$ cat config.mk
export PLATFORM = ihp-sg13g2
export DESIGN_NAME = counter_timer_ctrl
export DESIGN_NICKNAME = d
export VERILOG_FILES = /design/src/rtl/counter_ctrl_pkg.sv /design/src/rtl/counter_prescaler.sv /design/src/rtl/counter_timer_ctrl.sv
export SDC_FILE = /design/constraint.sdc
export NUM_CORES = 1
export LEC_CHECK = 0
export CAP_MARGIN = 20
export CORE_AREA = 18 18 98 117
export DETAILED_ROUTE_END_ITERATION = 6
export DIE_AREA = 0 0 116 135
export DONT_BUFFER_PORTS = 1
export HOLD_SLACK_MARGIN = 0.08
export SLEW_MARGIN = 20
export SYNTH_ARGS = -nofsm -noshare
export SYNTH_HDL_FRONTEND = slang
export SYNTH_HIERARCHICAL = 1
export SYNTH_SLANG_ARGS = --single-unit
$ cat constraint.sdc
create_clock -name clk_i -period 1.35 [get_ports clk_i]
set_input_delay 0.0675 -clock clk_i [delete_from_list [all_inputs] [get_ports clk_i]]
set_output_delay 0.0675 -clock clk_i [all_outputs]
set_load 0.02 [all_outputs]
$ cat src/rtl/counter_ctrl_pkg.sv
// Shared types for the counter/timer controller.
//   cmd_op_e : command opcodes carried on cmd_op_i
//   state_e  : controller FSM states
//   mode_e   : timer mode latched on START
package counter_ctrl_pkg;

  typedef enum logic [1:0] {
    OpNop           = 2'b00,
    OpStartOneshot  = 2'b01,
    OpStartPeriodic = 2'b10,
    OpStop          = 2'b11
  } cmd_op_e;

  typedef enum logic [1:0] {
    StIdle = 2'b00,
    StRun  = 2'b01,
    StDone = 2'b10
  } state_e;

  typedef enum logic {
    ModeOneshot  = 1'b0,
    ModePeriodic = 1'b1
  } mode_e;

  function automatic logic is_start(cmd_op_e op);
    return (op == OpStartOneshot) || (op == OpStartPeriodic);
  endfunction

endpackage

$ cat src/rtl/counter_prescaler.sv
// Prescaler for the counter/timer controller. Counts 0..divisor_i while enabled
// and pulses tick_o in the cycle the count equals divisor_i, then wraps to 0.
//   clk_i, rst_i : clock, synchronous active-high reset
//   clear_i      : force count to 0 (takes priority over en_i)
//   en_i         : advance count this cycle
//   divisor_i    : terminal prescale value (tick every divisor_i+1 enabled cycles)
//   tick_o       : combinational tick, valid only while en_i is high
module counter_prescaler #(
  parameter int unsigned PRESCALE_W = 4
) (
  input  logic                  clk_i,
  input  logic                  rst_i,
  input  logic                  clear_i,
  input  logic                  en_i,
  input  logic [PRESCALE_W-1:0] divisor_i,
  output logic                  tick_o
);

  logic [PRESCALE_W-1:0] cnt_d, cnt_q;

  assign tick_o = en_i && (cnt_q == divisor_i);

  always_comb begin
    cnt_d = cnt_q;
    if (clear_i) begin
      cnt_d = '0;
    end else if (en_i) begin
      cnt_d = tick_o ? '0 : cnt_q + PRESCALE_W'(1);
    end
  end

  always_ff @(posedge clk_i) begin
    if (rst_i) begin
      cnt_q <= '0;
    end else begin
      cnt_q <= cnt_d;
    end
  end

endmodule

$ cat src/rtl/counter_timer_ctrl.sv
// Programmable timer controller: accepts START/STOP commands, runs a prescaled
// up-counter to a terminal period, raises a sticky irq on expiry and a sticky
// overrun when an expiry arrives while irq is still pending.
//   clk_i, rst_i     : clock, synchronous active-high reset
//   cmd_valid_i/ready_o : command handshake (always ready)
//   cmd_op_i         : NOP / START_ONESHOT / START_PERIODIC / STOP
//   cmd_period_i     : terminal count, latched on START
//   cmd_prescale_i   : prescale divisor-1, latched on START
//   count_o          : current counter value
//   running_o        : high while in RUN
//   irq_o, irq_ack_i : sticky expiry flag and its clear
//   overrun_o        : sticky missed-interrupt flag (cleared by irq_ack_i)
module counter_timer_ctrl
  import counter_ctrl_pkg::*;
#(
  parameter int unsigned WIDTH      = 8,
  parameter int unsigned PRESCALE_W = 4
) (
  input  logic                  clk_i,
  input  logic                  rst_i,
  input  logic                  cmd_valid_i,
  output logic                  cmd_ready_o,
  input  logic [1:0]            cmd_op_i,
  input  logic [WIDTH-1:0]      cmd_period_i,
  input  logic [PRESCALE_W-1:0] cmd_prescale_i,
  output logic [WIDTH-1:0]      count_o,
  output logic                  running_o,
  output logic                  irq_o,
  input  logic                  irq_ack_i,
  output logic                  overrun_o
);

  state_e                state_d, state_q;
  mode_e                 mode_d, mode_q;
  logic [WIDTH-1:0]      count_d, count_q;
  logic [WIDTH-1:0]      period_d, period_q;
  logic [PRESCALE_W-1:0] prescale_d, prescale_q;
  logic                  irq_d, irq_q;
  logic                  overrun_d, overrun_q;

  cmd_op_e op;
  logic    cmd_fire;
  logic    start_cmd;
  logic    stop_cmd;
  logic    tick;
  logic    expiry;

  assign cmd_ready_o = 1'b1;
  assign op          = cmd_op_e'(cmd_op_i);
  assign cmd_fire    = cmd_valid_i && cmd_ready_o;
  assign start_cmd   = cmd_fire && is_start(op);
  assign stop_cmd    = cmd_fire && (op == OpStop);

  counter_prescaler #(
    .PRESCALE_W (PRESCALE_W)
  ) u_prescaler (
    .clk_i     (clk_i),
    .rst_i     (rst_i),
    .clear_i   (start_cmd),
    .en_i      (state_q == StRun),
    .divisor_i (prescale_q),
    .tick_o    (tick)
  );

  // Expiry is evaluated independently of any command so a simultaneous
  // command still lets the irq be raised.
  assign expiry = (state_q == StRun) && tick && (count_q == period_q);

  always_comb begin
    state_d    = state_q;
    mode_d     = mode_q;
    count_d    = count_q;
    period_d   = period_q;
    prescale_d = prescale_q;

    if (start_cmd) begin
      // Restart identically from any state.
      state_d    = StRun;
      count_d    = '0;
      period_d   = cmd_period_i;
      prescale_d = cmd_prescale_i;
      mode_d     = (op == OpStartPeriodic) ? ModePeriodic : ModeOneshot;
    end else if (stop_cmd) begin
      state_d = StIdle;
    end else if ((state_q == StRun) && tick) begin
      if (count_q == period_q) begin
        if (mode_q == ModePeriodic) begin
          count_d = '0;
        end else begin
          state_d = StDone;
        end
      end else begin
        count_d = count_q + WIDTH'(1);
      end
    end
  end

  always_comb begin
    irq_d     = irq_q;
    overrun_d = overrun_q;
    if (expiry) begin
      // Ack in the same cycle loses to the new expiry.
      irq_d = 1'b1;
      if (irq_q && !irq_ack_i) begin
        overrun_d = 1'b1;
      end
    end else if (irq_ack_i) begin
      irq_d     = 1'b0;
      overrun_d = 1'b0;
    end
  end

  always_ff @(posedge clk_i) begin
    if (rst_i) begin
      state_q    <= StIdle;
      mode_q     <= ModeOneshot;
      count_q    <= '0;
      period_q   <= '0;
      prescale_q <= '0;
      irq_q      <= 1'b0;
      overrun_q  <= 1'b0;
    end else begin
      state_q    <= state_d;
      mode_q     <= mode_d;
      count_q    <= count_d;
      period_q   <= period_d;
      prescale_q <= prescale_d;
      irq_q      <= irq_d;
      overrun_q  <= overrun_d;
    end
  end

  assign count_o   = count_q;
  assign running_o = (state_q == StRun);
  assign irq_o     = irq_q;
  assign overrun_o = overrun_q;

endmodule

; ---- Word-level counts from Yosys, hierarchy flattened
; Index checks and enable logic that the tools add are counted.
[totals]
mem_bits_rw = 0
wordCells = 52
out_inout_bits = 12
input_bits = 18
latchBits = 0
memories = 0
rom_bits = 0
ff_bits = 29
[classes]
n_reduce_logical = 17
n_lt_le_gt_ge = 0
eq_ne = 9
n_addsub = 2
n_shift = 0
muxes = 13
n_mul = 0
bitwise = 2
div = 0
[ops]
columns = op, count
row1 = 8-bit 2-to-1 mux, 2
row2 = 1-bit 2-to-1 mux, 10
row3 = 3-bit AND reduction, 3
row4 = 8-bit by 1-bit adder with 8-bit output (second input constant), 1
row5 = 8-bit == test, 1
row6 = 1-bit logical AND, 6
row7 = 3-bit nonzero test, 2
row8 = 4-bit by 1-bit adder with 4-bit output (second input constant), 1
row9 = 2-bit by 1-bit == test with 1-bit output (second input constant), 2
row10 = 2-bit == test (second input constant), 2
row11 = 4-bit == test, 1
row12 = 4-bit 2-to-1 mux, 1
row13 = 3-bit by 1-bit inequality test with 1-bit output (second input constant), 1
row14 = 3-bit OR reduction, 1
row15 = 2-bit by 1-bit inequality test with 1-bit output (second input constant), 1
row16 = 2-bit inequality test (second input constant), 1
row17 = 1-bit inverter, 2
row18 = 2-bit AND reduction, 1
row19 = 2-bit nonzero test, 1
row20 = 2-bit OR reduction, 1
row21 = 1-bit zero test, 1
row22 = 1-bit logical OR, 1

; ---- Logic depth before layout (Yosys ltp)
; Gate-level depths: netlist of the first run.
[logic_depth]
word_depth = 6
mapped_depth = 9
mapped_depth_nobuf = 8

; ---- By module
; The synthesis of the first run kept the hierarchy.
[by_module_without_submodules]
columns = module, area_per_inst_um2, seq_area_each_um2, cells_each, n_inst
row1 = counter_timer_ctrl, 2462.1, 1224.7, 160, 1
row2 = counter_prescaler, 457.2, 196.0, 28, 1

; ---- Least setup slack after synthesis of the first run
; No wires, ideal clock.
[synth_path]
kind = register to register
startpoint = reg state_q[0]
endpoint = reg count_q[5] (netlist: count_o[5])
arrival_ps = 1406
setup_slack_ps = -185
n_path_buf = 1
synth_period_minus_slack_ps = 1535
required_ps = 1221
setup_ps = 129
path_stages_with_launch = 10
cell_sequence = dfrbpq_1 -> nor2b_1 -> and2_1 -> and2_1 -> nand3b_1 -> nand2b_2 -> buf_4 -> o21ai_1 -> nand2_1 -> a21oi_1
[synth_between]
elab_chain_cells = 4
[synth_rtl]
columns = element, line
row1 = "start, declared", counter_timer_ctrl.sv:33  ; state_e state_d, state_q;
row2 = "start signal, assigned", counter_timer_ctrl.sv:115  ; state_q <= StIdle;
row3 = "start signal, assigned", counter_timer_ctrl.sv:123  ; state_q <= state_d;
row4 = 2-bit by 1-bit == test with 1-bit output, n/a
row5 = named net running_o, counter_timer_ctrl.sv:27  ; output logic running_o,
row6 = 1-bit logical AND, counter_prescaler.sv:21  ; assign tick_o = en_i && (cnt_q == divisor_i);
row7 = named net tick, counter_timer_ctrl.sv:45  ; logic tick;
row8 = 1-bit logical AND, counter_timer_ctrl.sv:85  ; end else if ((state_q == StRun) && tick) begin
row9 = 3-bit AND reduction (no line), n/a
row10 = "end signal, assigned", counter_timer_ctrl.sv:125  ; count_q <= count_d;
row11 = "end, declared", counter_timer_ctrl.sv:35  ; logic [WIDTH-1:0] count_d, count_q;
; The timed path passes the listed nets, and every way through them passes these cells.
; A chain may end at the register's enable or synchronous reset.

; ---- Final worst setup path of the first run
[layout_path]
startpoint = reg u_prescaler.cnt_q[3]
endpoint = reg count_q[4] (netlist: count_o[4])
[layout_between]
elab_chain_cells = 4
[layout_rtl]
columns = element, line
row1 = "start, declared", counter_prescaler.sv:19  ; logic [PRESCALE_W-1:0] cnt_d, cnt_q;
row2 = "start signal, assigned", counter_prescaler.sv:36  ; cnt_q <= cnt_d;
row3 = 4-bit == test, counter_prescaler.sv:21
row4 = 1-bit logical AND, counter_prescaler.sv:21
row5 = named net tick, counter_timer_ctrl.sv:45
row6 = 1-bit logical AND, counter_timer_ctrl.sv:85
row7 = 3-bit AND reduction (no line), n/a
; The timed path passes the listed nets, and every way through them passes these cells.

==> summary.md, run 1 <==
| Metric | Value |
|---|---|
| Worst Path Arrival | `1420 ps` |
| Die ar. | `15700 um2` |
| Die extent in y | `135 um` |
| Drt drc | `0` |
| NumNets Final | `289` |
| Worst Path Max Fanout | `6` |
| Comb power frac | `10.1%` |
| Register area share after synthesis | `48.7%` |
| R2R setup slack | `40 ps` |
| Yosys warning count | `4` |
| P_leak | `249 nW` |
| Longest Clk Path Bufs | `2` |
| PwrDens | `488 nW/um2` |
| P&R area growth vs syn | `30.6%` |
| Root buffer cell | `buf_4` |
| GRT overflow | `0` |
| Clock latency at the later pin of the worst-skew pair | `230 ps` |
| Cell area after synthesis | `2920 um2` |
| FILL cells | `443` |
| Initial drt markers | `96` |
| CTS tree | `built` |
| Dpl ws | `41.8 ps` |
| MaxCap Viol Count | `0` |
| Hold path endpoint | `state_q[0]$_SDFFE_PP0P_` |
| Cells after synthesis | `188` |
| # H-tree levels | `3` |
| Syn avg cell area | `15.5 um2` |
| Final hold vios | `0` |
| Most frequent cell after synthesis | `nand2_1` |
| Yosys reg bits | `29` |
| ANT cells | `0` |
| Required @ worst endpoint | `1450 ps` |
| Most frequent cells after synthesis | `nand2_1, dfrbpq_1, a21oi_1, o21ai_1, xnor2_1` |
| I/O pins | `30` |
| # port buffers | `0` |
| Cell variety after synth | `26` |
| Via/cell ratio | `5.42` |
| CTS sink count | `29` |
| Largest net degree at the start of global routing | `21` |
| Placed Cells | `235` |
| Core area | `7530 um2` |
| WL final | `6010 um` |
| Layout Skew | `5.83 ps` |
| Max frequency | `761 MHz` |
| Initial antenna violation count | `0` |
| Final worst path period share | `97.3%` |
| Clock group share of total power | `25.1%` |
| Endpoint type of the worst setup path | `flip-flop` |
| Post-synth top area cell | `dfrbpq_1` |
| HP Start | `cmd_op_i[1]` |
| Final Max Slew Viols | `0` |
| Gpl congestion | `0.490` |
| Post-synth top area share | `48.7%` |
| Critical R2R Capture | `count_o[4]$_SDFFE_PP0P_` |
| Well Taps | `0` |
| Row count | `25` |
| Run status | `finished clean` |
| WL/cell | `22.1 um` |
| Min-Delay Path Class | `primary input to flip-flop` |
| Vias in the first global route | `1523` |
| Synth area leaders | `dfrbpq_1, nand2_1, a21oi_1` |
| Reg power frac | `64.9%` |
| Setup crit start kind | `flip-flop` |
| Setup slack after layout | `36.5 ps` |
| CP Class | `flip-flop to flip-flop` |
| Fin crit period | `1310 ps` |
| Main flop type after synthesis | `dfrbpq_1` |
| Share of cells above drive strength 1 | `9.56%` |
| Int Power | `1.53 mW` |
| Final setup fails | `0` |
| Hpwl dp | `4350 um` |
| Worst R2R Path Depth | `9` |
| Starting Density | `38.8%` |
| Global-route usage over all layers | `5.61%` |
| Final ANT Viol Nets | `0` |
| Max-fanout violation count | `0` |
| Clk slew on worst S/H paths | `40 ps` |
| Fin Setup TNS | `0 ps` |
| Worst r2r src | `u_prescaler/cnt_q[3]$_SDFFE_PP0P_` |
| Via count | `1473` |
| Hold path cells | `4` |
| Die width | `116 um` |
| Slew headroom | `89.8%` |
| Worst Tran Pin Value | `255 ps` |
| Worst IR Drop VDD | `6280 uV` |
| CTS Buf Count | `9` |
| Drt pass-1 iters | `4` |
| First-pass GRT wire length | `9360 um` |
| RSZ-0062 raised after global routing | `true` |
| Sw frac | `17.9%` |
| Final std cells w/o fill | `272` |
| Net switching power figure | `333 uW` |
how the worst max path moves through the flow:
stage | startpoint | end | depth (start not counted)
final | u_prescaler/cnt_q[3]$_SDFFE_PP0P_ | count_o[4]$_SDFFE_PP0P_ | 9
after global routing | u_prescaler/cnt_q[3]$_SDFFE_PP0P_ | count_o[5]$_SDFFE_PP0P_ | 9
after CTS | mode_q$_SDFFE_PP0P_ | mode_q$_SDFFE_PP0P_ | 5
after detailed placement | u_prescaler/cnt_q[2]$_SDFFE_PP0P_ | count_o[2]$_SDFFE_PP0P_ | 9
after global placement | state_q[0]$_SDFFE_PP0P_ | count_o[1]$_SDFFE_PP0P_ | 9
after floorplan | state_q[0]$_SDFFE_PP0P_ | count_o[5]$_SDFFE_PP0P_ | 9
power by group through the flow:
stage,Combinational [mW],Clock [mW],Sequential (mW)
after floorplan,0.110,0,1.22
after global placement,0.138,0,1.22
after detailed placement,0.140,0,1.22
after CTS,0.181,0.477,1.21
after global routing,0.208,0.513,1.21
final,0.187,0.467,1.21
routing by layer:
layer / share of wire, % / up-vias / global-route usage [%] / wire [um]
Metal1: - / 808 / - / -
Metal2: 54 / 643 / 15.2 / 3260
Metal3: 43 / 22 / 8.33 / 2590
Metal4: 2.6 / 0 / 0 / 154
Metal5: 0 / - / 0 / 0
per-stage QoR:
| stage | instance area (um2) | hold WS (ps) | util, % | power (mW) |
|---|---|---|---|---|
| 2_1_floorplan | 3130 | 149 | - | 1.33 |
| 3_3_place_gp | 3270 | 131 | 43.4 | 1.36 |
| 3_5_place_dp | 3270 | 133 | 43.4 | 1.36 |
| 4_1_cts | 3720 | 84.3 | 49.5 | 1.87 |
| 5_1_grt | 3810 | 81.6 | 50.7 | 1.93 |
| 6_report | 3810 | 96.8 | 50.7 | 1.86 |
repair_timing:
action                                  4_1_cts  5_1_grt
hold buffers                                 19        0
gates resized for setup                       0        9
endpoints found under the hold margin        20        0
setup buffers                                 0        3
endpoints found under the setup margin        0        6
placed cells by master (no fill, tap or decap):
master / count
nand2_1: 32
tiehi: 30
buf_1: 27
dfrbpq_1: 26
a21oi_1: 24
o21ai_1: 24
dlygate4sd3_1: 19
inv_1: 10
buf_4: 10
xnor2_1: 9
nor3_2: 6
or2_1: 6
xor2_1: 5
nand3b_1: 4
nand3_1: 4
nand4_1: 4
nand2b_1: 4
nor2_1: 4
and2_1: 3
dfrbpq_2: 3
buf_2: 3
a221oi_1: 3
nor2b_1: 2
nor4_1: 2
nor3_1: 2
nor2b_2: 1
nand2b_2: 1
and4_1: 1
a21o_1: 1
buf_8: 1
and2_2: 1
logic make-up after synthesis:
kind of cell	synth area share [%]
AO/OA/AOI/OAI	16.8
XOR/XNOR	6.96
buffers and inverters	3.60
flip-flops	48.7
other	0.497
AND/OR/NAND/NOR	23.4
critical path: stages (launching register included):
cell and delay [ps]:
dfrbpq_2 190, xor2_1 110, nor3_2 120, and2_1 110, nand3b_1 100, nand2b_2 180
buf_1 120, buf_2 90, o21ai_1 100, a21oi_1 70
layout make-up:
class / instances / area (um2) / share of cell area, %
clock buffer: 9 / 131 / 3.43
clock inverter: 3 / 16.3 / 0.428
inverter: 7 / 38.1 / 0.999
multi-input combinational: 143 / 1410 / 37.1
sequential: 29 / 1430 / 37.4
tie: 30 / 218 / 5.71
timing repair buffer: 51 / 572 / 15.0
sequential cells by signal, summed over array words and instances, names as in the netlist:
register	count
count_o	8
period_q	8
prescale_q	4
u_prescaler/cnt_q	4
state_q	2
irq_o	1
mode_q	1
overrun_o	1
No activity file was read; power rests on OpenSTA's default activity.
==> inputs of run 2 (changes only) <==
Settings changed: ABC_AREA set to 1, CORE_AREA 18 18 98 117 to 18 18 97 116, DIE_AREA 0 0 116 135 to 0 0 115 134.
==> run 2 against run 1 <==
Combinational power decreased by 20%; worst setup slack got worse by 4.1 ps; synthesized area down 2.7%; die area down 1.6%; design area fell by 4.6%; sequential cell count is the same; non-clock buffer count is 10 lower; total power decreased by 1.9%; via count is 5.9% lower; sequential share of layout area grew 1.7 points; highest routed layer unchanged.
==> summary.md, run 2 <==
| Metric | Value |
|---|---|
| # H-tree levels | `3 (unchanged)` |
| I/O pins | `30 (unchanged)` |
| WL/cell | `19.2 um (-13%)` |
| Syn avg cell area | `14.6 um2 (-6.2%)` |
| Cell variety after synth | `22 (-15%)` |
| Register area share after synthesis | `50.0% (+1.3 points)` |
| HP Start | `cmd_op_i[0]` |
| Clk slew on worst S/H paths | `40 ps (about the same)` |
| Worst Path Max Fanout | `7 (+1)` |
| Dpl cell area | `3120 um2 (-4.5%)` |
| WL final | `5210 um (-13%)` |
| Critical path's largest stage delay | `180 ps (about the same)` |
| Metal4 layer wire length in the routed design | `87 um (-44%)` |
| R2R setup slack | `30 ps (about the same)` |
| Longest Clk Path Bufs | `2 (unchanged)` |
| Die extent in y | `134 um (-0.74%)` |
| Worst IR Drop VDD | `5860 uV (-6.6%)` |
| Row count | `25 (unchanged)` |
| Die width | `115 um (-0.86%)` |
| Most frequent cell after synthesis | `inv_1` |
| RSZ-0062 raised after global routing | `true` |
| Global-route usage over all layers | `5.01% (-0.61 points)` |
| Comb power frac | `8.2% (-1.9 points)` |
| CP Class | `flip-flop to flip-flop` |
| Final worst path period share | `97.6% (+0.30 points)` |
| Final ANT Viol Nets | `0 (unchanged)` |
| Final Instance Area | `3640 um2 (-4.6%)` |
| Sw frac | `17.1% (-0.78 points)` |
| Root buffer cell | `buf_4` |
| P&R area growth vs syn | `28.0%` |
| Worst setup path startpoint | `state_q[0]$_SDFFE_PP0P_` |
| Placed Cells | `233 (-0.85%)` |
| Final hold vios | `0 (unchanged)` |
| Share of cells above drive strength 1 | `10.7% (+1.1 points)` |
| Via/cell ratio | `5.10 (-5.9%)` |
| Largest net degree at the start of global routing | `9 (-57%)` |
| Drt pass-1 iters | `4 (unchanged)` |
| FILL cells | `453 (+2.3%)` |
| CTS sink count | `29 (unchanged)` |
| Layout Skew | `4.49 ps (-1.33 ps)` |
| Run status | `finished clean` |
| Seq. cell area | `1420 um2 (-0.38%)` |
| PwrDens | `502 nW/um2 (+2.8%)` |
| Most frequent cells in the layout | `inv_1, tiehi, dfrbpq_1, buf_1, o21ai_1` |
| Drt drc | `0 (unchanged)` |
| Wire length on Metal2 | `2940 um (-9.7%)` |
| Slew headroom | `91.8% (+1.9 points)` |
| GRT overflow | `0 (unchanged)` |
| Starting Density | `38.2% (-0.58 points)` |
| Clock latency at the later pin of the worst-skew pair | `220 ps (about the same)` |
| Required @ worst endpoint | `1440 ps (about the same)` |
| Vias in the first global route | `1403 (-7.9%)` |
| Die ar. | `15400 um2 (-1.6%)` |
| Final std cells w/o fill | `272 (unchanged)` |
| CP Cell Sequence | `nor2b_2 -> inv_2 -> a21oi_2 -> nand3_1 -> nor2b_2 -> nand2_2 -> a21oi_2 -> buf_2 -> nand2_2 -> buf_1 -> nand2_1 -> a21oi_1` |
| MaxCap Viol Count | `0 (unchanged)` |
| Main flop type after synthesis | `dfrbpq_1` |
| Post-synth top area cell | `dfrbpq_1` |
| Clock group share of total power | `25.4% (+0.3 points)` |
| Core area | `7440 um2 (-1.2%)` |
| Yosys reg bits | `29 (unchanged)` |
| Initial drt markers | `87 (-9.4%)` |
| Post-synth top area share | `50.0% (+1.3 points)` |
| Cell area after synthesis | `2840 um2 (-2.7%)` |
| Worst r2r src | `state_q[0]$_SDFFE_PP0P_` |
| # port buffers | `0 (unchanged)` |
| Final setup fails | `0 (unchanged)` |
| Via count | `1386 (-5.9%)` |
| Most frequent cells after synthesis | `inv_1, dfrbpq_1, a21oi_1, nand2_1, o21ai_1` |
| Max frequency | `759 MHz (-0.31%)` |
| Final Max Slew Viols | `0 (unchanged)` |
| Net switching power figure | `312 uW (-6.2%)` |
| Yosys warning count | `4 (unchanged)` |
| Initial antenna violation count | `0 (unchanged)` |
| NumNets Final | `289 (unchanged)` |
| Gpl congestion | `0.477 (-2.7%)` |
| Worst Tran Pin Value | `206 ps (-48.1 ps)` |
| ANT cells | `0 (unchanged)` |
| Int Power | `1.52 mW (-0.97%)` |
| Buf/Inv on CP | `3 (+1)` |
| Worst Path Arrival | `1410 ps (about the same)` |
| Min-Delay Path Class | `primary input to flip-flop` |
| DR WL Metal3 | `2180 um (-16%)` |
| Setup crit start kind | `flip-flop` |
| Most common cell after layout, fill and taps aside | `inv_1` |
| Cells after synthesis | `195 (+3.7%)` |
| Delay-heaviest family, CP | `simple AND/OR/NAND/NOR gates` |
| Hpwl dp | `3960 um (-8.8%)` |
| Well Taps | `0 (unchanged)` |
| Crit path max-delay cell type | `dfrbpq_1` |
| Max-fanout violation count | `0 (unchanged)` |
| Fin crit period | `1320 ps (+4.12 ps)` |
| First-pass GRT wire length | `8240 um (-12%)` |
| Endpoint type of the worst setup path | `flip-flop` |
| P_leak | `251 nW (+0.58%)` |
| Reg power frac | `66.4% (+1.5 points)` |
| Area of the multi-input gates | `1180 um2 (-16%)` |
| CTS tree | `built` |
| Final core occ | `48.9% (-1.7 points)` |
| Synth area leaders | `dfrbpq_1, a21oi_1, o21ai_1` |
| CTS Buf Count | `9 (unchanged)` |
| Hold Slack | `162 ps (+65.5 ps)` |
-- run 2: final timing paths --
path                                endpoint  cells after the start
hold / removal    prescale_q[3]$_SDFFE_PP0P_                      5
setup / recovery     count_o[3]$_SDFFE_PP0P_                     12
hold reg to reg     period_q[2]$_SDFFE_PP0P_                      2
setup reg to reg     count_o[3]$_SDFFE_PP0P_                     12
-- run 2: per-layer routing --
layer / up-vias / global-route usage, % / part of all wire, %
Metal1: 765 / - / -
Metal5: - / 0 / 0
Metal3: 20 / 7.52 / 42
Metal2: 601 / 13.1 / 56
Metal4: 0 / 0 / 1.7
-- run 2: layout make-up --
type / instances / area share [%]
Clock inverter: 3 / 0.449
Tie cell: 30 / 5.99
Sequential cell: 29 / 39.1
Inverter: 35 / 5.69
Timing Repair Buffer: 41 / 12.7
Multi-Input combinational cell: 125 / 32.5
Clock buffer: 9 / 3.59
-- run 2: cells by family after synthesis --
kind of cell	share of synthesized area (%)
AND/OR/NAND/NOR	20.0
XOR/XNOR	6.13
AO/OA/AOI/OAI	15.2
buffers and inverters	8.17
flip-flops	50.0
other	0.511
-- run 2: worst min-delay path, delay by kind of cell --
kind | cells | cell delay, ps
AOI/OAI and AO/OA | 1 | 40
and+or+nand+nor | 3 | 190
buffers and inverters | 1 | 50
-- run 2: metrics by stage --
step	setup TNS (ps)	power (mW)	setup slack, ps
2_1_floorplan	0	1.31	6.42
3_3_place_gp	0	1.34	98.8
3_5_place_dp	0	1.34	43.9
4_1_cts	0	1.84	29.3
5_1_grt	-429	1.91	-75.8
6_report	0	1.83	32.4
-- run 2: power by group through the flow --
stage	sequential [mW]	clock [mW]	combinational (mW)
after floorplan	1.22	0	0.0894
after global placement	1.23	0	0.110
after detailed placement	1.23	0	0.111
after CTS	1.21	0.483	0.145
after global routing	1.21	0.526	0.170
final	1.21	0.465	0.149
-- run 2: what timing repair did --
action / in CTS / in global routing
hold buffers: 18 / 0
setup buffers: 0 / 9
hold endpoints to repair: 24 / 0
endpoints found under the setup margin: 0 / 6
resized for setup: 0 / 3
==> inputs of run 3 (changes only) <==
--- a/config.mk
+++ b/config.mk
@@ -14,2 +14,3 @@
 export HOLD_SLACK_MARGIN = 0.08
+export PLACE_DENSITY = 0.53
 export SLEW_MARGIN = 20
==> constraint.sdc (replaced) <==
create_clock -name clk_i -period 1.35 [get_ports clk_i]
set_input_delay 0.135 -clock clk_i [delete_from_list [all_inputs] [get_ports clk_i]]
set_output_delay 0.135 -clock clk_i [all_outputs]
set_load 0.02 [all_outputs]
==> run 3 against run 2 <==
Final cell count is 1.5% lower; critical path depth stayed put; core utilization is 0.46 points lower; first-iteration DRC count is 37% lower; non-clock buffer count is 4 lower; total power hardly changed; register-to-register slack better by 40 ps; hold slack worse by 71 ps; sequential share of layout area is 0.37 points higher; largest power group unchanged.
==> summary.md, run 3 (synthesis results as in run 2) <==
| Metric | Value |
|---|---|
| Die extent in y | `134 um (unchanged)` |
| Via/cell ratio | `4.97 (-2.5%)` |
| WL/cell | `19.2 um (+0.36%)` |
| Vias in the first global route | `1366 (-2.6%)` |
| Layout Skew | `5.28 ps (+0.791 ps)` |
| NumNets Final | `285 (-1.4%)` |
| P&R area growth vs syn | `26.8%` |
| Worst Path Arrival | `1380 ps (-30 ps)` |
| Endpoint type of the worst setup path | `flip-flop` |
| Longest Clk Path Bufs | `2 (unchanged)` |
| Critical path's largest stage delay | `180 ps (about the same)` |
| Well Taps | `0 (unchanged)` |
| PwrDens | `507 nW/um2 (+0.95%)` |
| Share of cells above drive strength 1 | `11.2% (+0.53 points)` |
| Row count | `25 (unchanged)` |
| Final ANT Viol Nets | `0 (unchanged)` |
| CTS tree | `built` |
| # H-tree levels | `3 (unchanged)` |
| WL final | `5150 um (-1.1%)` |
| Clk slew on worst S/H paths | `40 ps (about the same)` |
| Final Max Slew Viols | `0 (unchanged)` |
| Root buffer cell | `buf_4` |
| Via count | `1331 (-4.0%)` |
| Crit path max-delay cell type | `dfrbpq_1` |
| RSZ-0062 raised after global routing | `true` |
| Most Used Layer, Global Route | `Metal2` |
| Run status | `finished clean` |
| Die ar. | `15400 um2 (unchanged)` |
| Die width | `115 um (unchanged)` |
| Gpl congestion | `0.475 (-0.40%)` |
| Core area | `7440 um2 (unchanged)` |
| Fin Setup TNS | `0 ps (unchanged)` |
| Most common cell after layout, fill and taps aside | `inv_1` |
| Final setup fails | `0 (unchanged)` |
| Final std cells w/o fill | `268 (-1.5%)` |
| Drt drc | `0 (unchanged)` |
| Max frequency | `781 MHz (+2.9%)` |
| Min-Delay Path Class | `primary input to flip-flop` |
| Drt pass-1 iters | `4 (unchanged)` |
| Placed Cells | `237 (+1.7%)` |
| Slew headroom | `91.9% (+0.13 points)` |
| Starting Density | `38.2% (unchanged)` |
| Total design power | `1.83 mW (about the same)` |
| Worst R2R Path Depth | `12 (unchanged)` |
| Most frequent cells in the layout | `inv_1, tiehi, dfrbpq_1, o21ai_1, buf_1` |
| Global-route Metal4 utilization | `0% (unchanged)` |
| Initial antenna violation count | `0 (unchanged)` |
| Fin crit period | `1280 ps (-36.9 ps)` |
| CP Class | `flip-flop to flip-flop` |
| First-pass GRT wire length | `8120 um (-1.5%)` |
| GRT overflow | `0 (unchanged)` |
| Clock latency at the later pin of the worst-skew pair | `220 ps (about the same)` |
| Worst Tran Pin Value | `203 ps (-3.30 ps)` |
| Metal2 usage | `11.3% (-1.8 points)` |
| Largest net degree at the start of global routing | `9 (unchanged)` |
| P_leak | `252 nW (+0.45%)` |
| Final hold vios | `0 (unchanged)` |
| CTS sink count | `29 (unchanged)` |
| Hpwl dp | `3940 um (-0.65%)` |
| Worst Path Max Fanout | `7 (unchanged)` |
| DR WL Metal3 | `2410 um (+11%)` |
| I/O pins | `30 (unchanged)` |
| Worst IR Drop VDD | `8090 uV (+38%)` |
| R2R setup slack | `70 ps (+40 ps)` |
| ANT cells | `0 (unchanged)` |
| Required @ worst endpoint | `1450 ps (about the same)` |
| Max-fanout violation count | `0 (unchanged)` |
| Global-route usage over all layers | `4.93% (-0.074 points)` |
| Setup crit start kind | `flip-flop` |
| GR Util Metal3 | `8.66% (+1.1 points)` |
| Hold path cells | `3 (-2)` |
| CTS Buf Count | `9 (unchanged)` |
| Initial drt markers | `55 (-37%)` |
| Final worst path period share | `94.9% (-2.7 points)` |
| Metal4 layer wire length in the routed design | `35 um (-60%)` |
| # port buffers | `0 (unchanged)` |
| CP Cell Sequence | `nor2b_2 -> inv_2 -> a21oi_2 -> nand3_1 -> nor2b_2 -> nand2_2 -> a21oi_2 -> buf_8 -> nand2_2 -> buf_1 -> nand2_2 -> a21oi_2` |
| MaxCap Viol Count | `0 (unchanged)` |
| Wire length on Metal2 | `2710 um (-8.0%)` |
## run 3: worst max-delay path, delay by kind of cell, from the launching register on
kind,cells,cell delay (ps)
flip-flops,1,180
buffers and inverters,3,240
AND/OR/NAND/NOR,6,530
AO/OA/AOI/OAI,3,200
## run 3: layout make-up
| type | instances | area [um2] |
|---|---|---|
| Timing Repair Buffer | 37 | 421 |
| Clock buffer | 9 | 131 |
| Multi-Input combinational cell | 125 | 1190 |
| Clock inverter | 3 | 16.3 |
| Sequential cell | 29 | 1420 |
| Tie cell | 30 | 218 |
| Fill cell | 464 | 3840 |
| Inverter | 35 | 210 |
## run 3: metal layers
layer | up-vias | part of all wire, %
Metal1 | 762 | -
Metal2 | 564 | 53
Metal3 | 5 | 47
Metal4 | 0 | 0.68
Metal5 | - | 0
## run 3: timing repair
item	in CTS	in global routing
hold endpoints to repair	18	0
setup endpoints to repair	0	8
hold buffers	15	0
setup buffers	0	4
gates resized for setup	0	7
## run 3: power by group
group          switching, mW  internal (mW)
clock network          0.218          0.250
registers             0.0155           1.20
logic                 0.0813         0.0633
total                  0.315           1.51
## run 3: per-stage QoR
step	setup WS, ps	util (%)	cell area (um2)	hold WS [ps]
6_report	69.3	48.4	3600	91.5
5_1_grt	-31.1	48.4	3600	86.4
4_1_cts	40.5	47.6	3540	84.1
3_5_place_dp	58.7	42.3	3150	195
3_3_place_gp	58.0	42.3	3150	192
2_1_floorplan	6.42	-	3050	188
## run 3: worst paths after layout
check,endpoint,startpoint
setup / recovery,count_o[3]$_SDFFE_PP0P_,state_q[0]$_SDFFE_PP0P_
setup reg to reg,count_o[3]$_SDFFE_PP0P_,state_q[0]$_SDFFE_PP0P_
hold reg to reg,state_q[1]$_SDFFE_PP0P_,state_q[1]$_SDFFE_PP0P_
hold / removal,irq_o$_SDFFE_PP0P_,irq_ack_i
